<file path="config.mk">
export PLATFORM = ihp-sg13g2
export DESIGN_NAME = difftest_aia_event_gen
export DESIGN_NICKNAME = d
export VERILOG_FILES = /design/src/rtl/difftest_aia_pkg.sv /design/src/rtl/difftest_aia_event_fifo.sv /design/src/rtl/difftest_aia_event_gen.sv
export SDC_FILE = /design/constraint.sdc
export NUM_CORES = 1
export LEC_CHECK = 0
export ABC_AREA = 1
export ABC_CLOCK_PERIOD_IN_PS = 1450
export BUFFER_PORTS_ARGS = -buffer_cell sg13g2_buf_2
export CAP_MARGIN = 10
export CORE_MARGIN = 20
export CORE_UTILIZATION = 54
export CTS_BUF_LIST = sg13g2_buf_2
export DETAILED_ROUTE_END_ITERATION = 10
export PLACE_DENSITY = 0.8
export SLEW_MARGIN = 20
export SYNTH_ARGS = -nofsm -noshare
export SYNTH_HDL_FRONTEND = slang
export SYNTH_SLANG_ARGS = --single-unit
</file>
<file path="constraint.sdc">
create_clock -name clock -period 1.45 [get_ports clock]
set_clock_uncertainty 0.05 [all_clocks]
set_input_delay 0.0725 -clock clock [delete_from_list [all_inputs] [get_ports clock]]
set_output_delay 0.0725 -clock clock [all_outputs]
set_load 0.1 [all_outputs]
</file>
<file path="src/rtl/difftest_aia_pkg.sv">
// Shared types for the difftest AIA event channel: one snapshot of the four
// interrupt-file outputs, packed so it can be compared and stored as one word.
package difftest_aia_pkg;

    localparam int AIA_EVENT_W = 256;

    typedef struct packed {
        logic [63:0] mtopei;
        logic [63:0] stopei;
        logic [63:0] vstopei;
        logic [63:0] hgeip;
    } aia_event_t;

endpackage

</file>
<file path="src/rtl/difftest_aia_event_fifo.sv">
// Event FIFO, DEPTH entries of aia_event_t, head read combinationally from storage.
// Latency: a push is visible at the head the cycle after the write edge.
// Backpressure: push_i must only be asserted when not full or popping; ovwr_i replaces the youngest entry.
module difftest_aia_event_fifo
    import difftest_aia_pkg::*;
#(
    parameter int DEPTH = 4
) (
    input  logic       clock,
    input  logic       reset,
    input  logic       push_i,
    input  logic       ovwr_i,
    input  logic       pop_i,
    input  aia_event_t wdata_i,
    output aia_event_t rdata_o,
    output logic       full_o,
    output logic       empty_o
);

    localparam int AW = $clog2(DEPTH);

    logic [AW:0]   wr_ptr_q, wr_ptr_d;
    logic [AW:0]   rd_ptr_q, rd_ptr_d;
    logic [AW-1:0] wr_idx, rd_idx, last_idx;
    aia_event_t    mem_q [DEPTH];

    assign wr_idx   = wr_ptr_q[AW-1:0];
    assign rd_idx   = rd_ptr_q[AW-1:0];
    assign last_idx = wr_idx - AW'(1);

    // Extra pointer MSB distinguishes a full ring from an empty one.
    assign empty_o = (wr_ptr_q == rd_ptr_q);
    assign full_o  = (wr_ptr_q[AW] != rd_ptr_q[AW]) && (wr_idx == rd_idx);
    assign rdata_o = mem_q[rd_idx];

    always_comb begin
        wr_ptr_d = wr_ptr_q;
        rd_ptr_d = rd_ptr_q;
        if (push_i) wr_ptr_d = wr_ptr_q + (AW + 1)'(1);
        if (pop_i)  rd_ptr_d = rd_ptr_q + (AW + 1)'(1);
    end

    always_ff @(posedge clock) begin
        if (reset) begin
            wr_ptr_q <= '0;
            rd_ptr_q <= '0;
        end else begin
            wr_ptr_q <= wr_ptr_d;
            rd_ptr_q <= rd_ptr_d;
        end
    end

    always_ff @(posedge clock) begin
        if (push_i) begin
            mem_q[wr_idx] <= wdata_i;
        end else if (ovwr_i) begin
            mem_q[last_idx] <= wdata_i;
        end
    end

endmodule

</file>
<file path="src/rtl/difftest_aia_event_gen.sv">
// AIA event producer: snapshots mtopei/stopei/vstopei/hgeip into a FIFO for the difftest sink.
// Latency: 1 cycle sample-to-out_valid; one event per cycle with out_ready high.
// Backpressure: full FIFO without a pop coalesces into the youngest entry and bumps ovf_count.
// DIFFTEST_AIA_DEDUP_EN: push only when the snapshot differs from the last pushed one.
module difftest_aia_event_gen
    import difftest_aia_pkg::*;
#(
    parameter int         DEPTH   = 4,
    parameter logic [7:0] CORE_ID = 8'd0,
    parameter int         CNT_W   = 16
) (
    input  logic             clock,
    input  logic             reset,
    input  logic             sample_en,
    input  logic [63:0]      in_mtopei,
    input  logic [63:0]      in_stopei,
    input  logic [63:0]      in_vstopei,
    input  logic [63:0]      in_hgeip,
    input  logic             out_ready,
    output logic             out_valid,
    output logic [63:0]      out_mtopei,
    output logic [63:0]      out_stopei,
    output logic [63:0]      out_vstopei,
    output logic [63:0]      out_hgeip,
    output logic [7:0]       out_coreid,
    output logic [CNT_W-1:0] ovf_count
);

    aia_event_t       snap, head;
    logic             push_req, push, ovwr, pop, full, empty;
    logic [CNT_W-1:0] ovf_q, ovf_d;

    assign snap = '{mtopei: in_mtopei, stopei: in_stopei, vstopei: in_vstopei, hgeip: in_hgeip};

`ifdef DIFFTEST_AIA_DEDUP_EN
    aia_event_t shadow_q;

    assign push_req = sample_en && (snap != shadow_q);

    always_ff @(posedge clock) begin
        if (reset) begin
            shadow_q <= '0;
        end else if (push_req) begin
            shadow_q <= snap;
        end
    end
`else
    assign push_req = sample_en;
`endif

    assign out_valid = !empty;
    assign pop       = out_valid && out_ready;
    assign ovwr      = push_req && full && !pop;
    assign push      = push_req && !ovwr;

    difftest_aia_event_fifo #(
        .DEPTH (DEPTH)
    ) u_fifo (
        .clock   (clock),
        .reset   (reset),
        .push_i  (push),
        .ovwr_i  (ovwr),
        .pop_i   (pop),
        .wdata_i (snap),
        .rdata_o (head),
        .full_o  (full),
        .empty_o (empty)
    );

    always_comb begin
        ovf_d = ovf_q;
        if (ovwr && (ovf_q != '1)) ovf_d = ovf_q + CNT_W'(1);
    end

    always_ff @(posedge clock) begin
        if (reset) begin
            ovf_q <= '0;
        end else begin
            ovf_q <= ovf_d;
        end
    end

    // Storage is not reset, so the data outputs are forced to zero while empty.
    assign out_mtopei  = empty ? 64'd0 : head.mtopei;
    assign out_stopei  = empty ? 64'd0 : head.stopei;
    assign out_vstopei = empty ? 64'd0 : head.vstopei;
    assign out_hgeip   = empty ? 64'd0 : head.hgeip;
    assign out_coreid  = CORE_ID;
    assign ovf_count   = ovf_q;

endmodule

</file>
==> metrics, run 1 <==
Sw Ratio 31.5%; die height roughly 450 microns; Routed Antenna Nets 0; via count 57500; final worst path period share 149%; WL final 324000 microns; HP Class in -> reg; CP Data Required Time roughly 1300 ps; max-fanout violation count 1; # setup viols final 1292; DRT iter0 DRCs 7055; PwrDens about 750 nW/um^2; DR DRC count 0; I/O Pins 541; fillcell total 4541; NumNets Final ~8600; dpl cells 7471; RSZ-0062 raised after global routing yes; clk root buf buf_2; TAP cells 0; register bit total from synthesis approximately 1000; Yosys warning count 1; Worst-Margin Slew roughly 420 ps; CORE AREA 166000 sq um; top post-synthesis cells by area dfrbpq_1 (56%), o21ai_1 (10%), nand2_1 (8.3%), mux2_1 (5.1%), inv_1 (3.2%); initial core utilization 54.8%; Die Wd between 400 and 500 microns; slew margin rel. 83.3%; ys flop type dfrbpq_1; violated checks fanout limit, setup timing; Reg clk slew, reported paths about 70 ps; largest net degree at the start of global routing 17; Switching Power 32200 uW; Metal4 WL a little under 60000 microns; clock power share 13.7%; most frequent cell after synthesis dfrbpq_1; initial antenna violation count 1; row cnt 107; Yosys top cell by area dfrbpq_1; post-route insts no fill 8499; Max Cap Violations 0; Critical Path End Type primary output; Hold WS slightly below 200 ps; Tot GR Track Use between 15 and 20%; Metal3 WL post-DR approximately 110000 microns; synth cell count leaders dfrbpq_1 (1048), nand2_1 (1045), o21ai_1 (1029); mapped cell area 90900 sq um; cell internal pwr about 70000 uW; cell area after layout about 140000 sq um; die area roughly 200000 sq um; WP data arrival roughly 2100 ps; Overflow after GRT 0; Syn Inst Count 5473; critical path peak fanout 8; Peak Freq 461 MHz; vias in the first global route a little over 50000; clock latency on the worst-skew pair about 790 ps; sequential fraction of the synthesis area between 50% and 60%; post-detail-place hpwl 159000 microns; DRT Metal2 WL 152000 microns; share of layout cells above drive strength 1 21.7%; final worst slack -718 ps; placement-stage cell area 120000 sq um; post-DR wirelength/cell around 38 microns; Lkg Pwr 3.53 uW; H-tree level count 6; pre-CTS WS -496 ps; Synth top area share a little under three fifths; PortBufs 532; outcome finished, violations left; global-route wire length before repair 416000 microns; drt first pass iters 5; CTS Buf Count about 320; GPL Wtd Cong 0.556; area delta synth->final 50.5%; maximum VDD drop around 32 mV; Vias per Instance ~6.8; CTS tree done; CP Class reg -> out; post-route minimum period 2170 ps; Sequential Power Share 50.4%; ant diodes 0; Cell variety after synth 28; clock sink count roughly 1000; syn_area_per_cell between 15 and 20 sq um; Bufs on Longest Clock Path 4; Comb pwr share 35.9%; Hold Vio Cnt, Final 0; crit start category flip-flop; Slew Limit Fails 0
path summary, 6_finish.rpt:
path                                            from                   end  slack [ps]  cells past startpoint
worst max-delay path                       flip-flop        out_mtopei[15]        -720                     10
worst min-delay path                   in_stopei[32]  u_fifo.mem_q[0][160]         190                      5
worst max register to register    u_fifo.wr_ptr_q[2]  u_fifo.mem_q[3][233]        -600                     13
worst min register to register  u_fifo.mem_q[0][224]  u_fifo.mem_q[0][224]         250                      2
final cells by class:
cell class	count	area, sq um	share of cell area (%)
clock buffer	340	3080	2.25
clock inverter	112	621	0.453
sequential	1048	51400	37.5
tie	1056	7660	5.60
timing repair buffer	1959	38200	27.9
inverter	539	2950	2.15
multi-input combinational	3445	33000	24.1
cells by family (layout without fill, tap and decap cells):
group,count (synthesis),count (layout),synth area share [%]
simple gates,1621,1621,13.6
compound gates,1558,1558,16.1
mux,256,256,5.11
other cells,2,1056,0.0160
xor+xnor,10,10,0.160
buf+inv,978,2950,8.53
flops,1048,1048,56.5
power by group through the flow:
stage / logic, uW / registers (uW) / clock network, uW
CTS: 32500 / 50700 / 12200
detailed placement: 30000 / 51300 / 0
global placement: 29200 / 51000 / 0
global route: 37900 / 51800 / 14700
finish: 36700 / 51500 / 14000
floorplan: 16800 / 50400 / 0
per-stage QoR:
stage                     total power [uW]  utilization (%)  setup TNS, ps
after floorplan                      67200                -          -4890
after global placement               80200             72.1        -134840
after detailed placement             81300             72.1        -179320
after CTS                            95400             81.0        -394040
after global routing                104000             82.6        -601650
final                               102000             82.6        -354580
cell usage in the layout, fill, tap and decap left out, drive strengths merged, types with 8 or more instances in the layout:
master       Yosys  layout
buf            439    1779
nand2b         257     257
nand2         1060    1060
dlygate4sd3      0     520
nor3            10      10
inv            539     651
tielo            1       8
xnor2            8       8
a22oi          256     256
mux2           256     256
dfrbpq        1048    1048
a21oi          273     273
nor2           276     276
tiehi            1    1048
nand3           11      11
o21ai         1029    1029
per-layer routing:
metal,GRT usage (%),vias up,share of wire (%)
Metal3,22.5,6310,34
Metal1,-,23600,-
Metal2,47.1,27400,47
Metal5,0,-,0.37
Metal4,3.82,192,18
repair_timing:
item	CTS	global route
hold buffers	520	0
pin swaps	127	201
setup buffers	29	35
hold endpoints to repair	1048	0
gates resized for setup	263	257
endpoints found under the setup margin	1308	1316
critical path, stage by stage (launching register included):
cell and delay, ps:
dfrbpq_2 240, buf_8 100, inv_8 30, buf_16 80, buf_8 80, buf_16 70
buf_4 120, nand2b_1 120, a22oi_1 200, nor2_2 110, buf_16 110
state kept, by name, summed over array words and instances (netlist names), named ones only:
name             flops
ovf_count           16
u_fifo.mem_q      1024
u_fifo.rd_ptr_q      3
u_fifo.wr_ptr_q      3
No activity file was read; power rests on OpenSTA's default activity.
==> inputs of run 2 (changes only) <==
Settings changed: BUFFER_PORTS_ARGS -buffer_cell sg13g2_buf_2 to default, CORE_UTILIZATION 54 to 57, DONT_BUFFER_PORTS from default to 1, PLACE_DENSITY 0.8 to 0.79.
==> metrics, run 2 (synthesis gave the netlist of run 1 again) <==
Critical Path End Type primary output; Overflow after GRT 0; Routed Antenna Nets 0; vias in the first global route between 40000 and 50000; violated checks fanout limit, setup timing; Worst-Margin Slew 573 ps; WL final 337000 microns; share of layout cells above drive strength 1 20.4%; number of flip-flops in the largest register 1024; max-fanout violation count 1; Max Cap Violations 0; Hold Path Stages 4; Die Wd 439 microns; Hold EP u_fifo.mem_q[1][11]; TAP cells 0; Reg-to-Reg Start u_fifo.wr_ptr_q[2]; clock latency on the worst-skew pair ~770 ps; Slew Limit Fails 0; GPL Wtd Cong 0.572; CP Class reg -> out; DR DRC count 0; reg-to-reg critical path endpoint ovf_count[3]; Reg clk slew, reported paths about 100 ps; critical path peak fanout 8; final worst path period share 152%; setup tns final -420170 ps; Tot GR Track Use 17.0%; Vias per Instance 7.05; hold wc startpoint in_hgeip[11]; R2R depth 10; clock power share 14.4%; Comb pwr share around a third; Peak Freq 454 MHz; pre-CTS WS -664 ps; WP data arrival 2080 ps; CTS tree done; CTS Buf Count 323; cell area after layout 135000 sq um; Switching Power 32600 uW; via count between 50000 and 60000; area delta synth->final 47.9%; largest net degree at the start of global routing 17; post-route minimum period between 2000 and 2500 ps; slew margin rel. 77.1%; I/O Pins 541; maximum VDD drop around 14 mV; # setup viols final 1311; RSZ-0062 raised after global routing yes; row cnt 104; global-route wire length before repair 390000 microns; PortBufs 0; DRT iter0 DRCs 8050; die area 193000 sq um; clk root buf buf_2; R2R setup slack -450 ps; final worst slack -754 ps; die height around 440 microns; cell internal pwr around 67000 uW; post-detail-place hpwl around 150000 microns; Hold Vio Cnt, Final 0; commonest non-fill, non-tap cell in the layout tiehi; largest reg by FF count u_fifo.mem_q; placement-stage cell area around 110000 sq um; initial core utilization 58.0%; initial antenna violation count 2; PwrDens 744 nW/um^2; H-tree level count 6; NumNets Final roughly 8500; CORE AREA around 160000 sq um; post-DR wirelength/cell between 40 and 50 microns; utilization after layout 85.8%; CP Data Required Time 1330 ps; Sequential Power Share 51.6%; Bufs on Longest Clock Path 4; clock sink count 1048; commonest non-fill, non-tap cells in the layout tiehi (1048), dfrbpq_1 (1036), o21ai_1 (1029); Sw Ratio 32.6%; drt first pass iters 5; Lkg Pwr 3.08 uW; crit start category flip-flop; HP Class in -> reg; outcome finished, violations left
run 2: cell types whose count changed in the layout (fill, tap and decap cells not counted), moves of 40 or more:
cell | before | now
buf_1 | 283 | 365
buf_16 | 371 | 228
buf_2 | 793 | 506
buf_4 | 118 | 78
buf_8 | 214 | 487
nand2_1 | 1045 | 1004
nand2_2 | 15 | 56
run 2: layer usage:
| layer | global-route usage (%) | routed length [microns] | vias to the layer above |
|---|---|---|---|
| Metal1 | - | - | 23400 |
| Metal2 | 45.1 | 154000 | 28300 |
| Metal5 | 0.118 | 1610 | - |
| Metal4 | 3.07 | 65400 | 234 |
| Metal3 | 22.3 | 116000 | 7186 |
run 2: worst max-delay path, stage by stage (launching register included):
cell      delay (ps)
dfrbpq_2         210
buf_16            80
buf_16            80
buf_8             80
buf_16            80
buf_16            80
buf_8             80
buf_8             80
a21oi_2           80
a22oi_1          140
nor2_2           140
buf_8            140
run 2: area by class of cell:
cell class / instances / area, sq um
sequential: 1048 / 51400
timing repair buffer: 1843 / 35600
multi-input combinational: 3445 / 33200
fill: 3731 / 22300
tie: 1056 / 7660
clock buffer: 341 / 3090
inverter: 539 / 2950
clock inverter: 114 / 653
antenna: 1 / 5.44
run 2: worst max path at each step:
stage | slack, ps | end | cells after the start | startpoint
3_5_place_dp | -660 | out_mtopei[25] | 10 | flip-flop
6_report | -750 | out_hgeip[6] | 11 | flip-flop
4_1_cts | -780 | out_hgeip[58] | 11 | u_fifo.wr_ptr_q[1]
2_1_floorplan | -360 | ovf_count[10] | 14 | ovf_count[0]
3_3_place_gp | -230 | u_fifo.mem_q[1][198] | 12 | u_fifo.wr_ptr_q[2]
5_1_grt | -1000 | out_hgeip[2] | 9 | flip-flop
run 2: power groups by stage:
stage | combinational, uW | clock (uW) | sequential, uW
6_report | 34100 | 14400 | 51600
5_1_grt | 35200 | 15000 | 51900
4_1_cts | 28700 | 12400 | 50700
3_5_place_dp | 26000 | 0 | 51300
3_3_place_gp | 25300 | 0 | 51000
2_1_floorplan | 16800 | 0 | 50400
run 2: through the flow:
stage	power (uW)	instances	hold WS [ps]
2_1_floorplan	67200	6527	159
3_3_place_gp	76300	7214	97.4
3_5_place_dp	77300	7227	98.6
4_1_cts	91700	8230	51.7
5_1_grt	102000	8387	-9.67
6_report	100000	8387	157
run 2: what timing repair did:
action                                   CTS  global route
setup buffers                             29           174
hold buffers                             519             1
endpoints found under the hold margin   1048             1
gates resized for setup                  269           574
endpoints found under the setup margin  1310          1318
pin swaps                                103           247
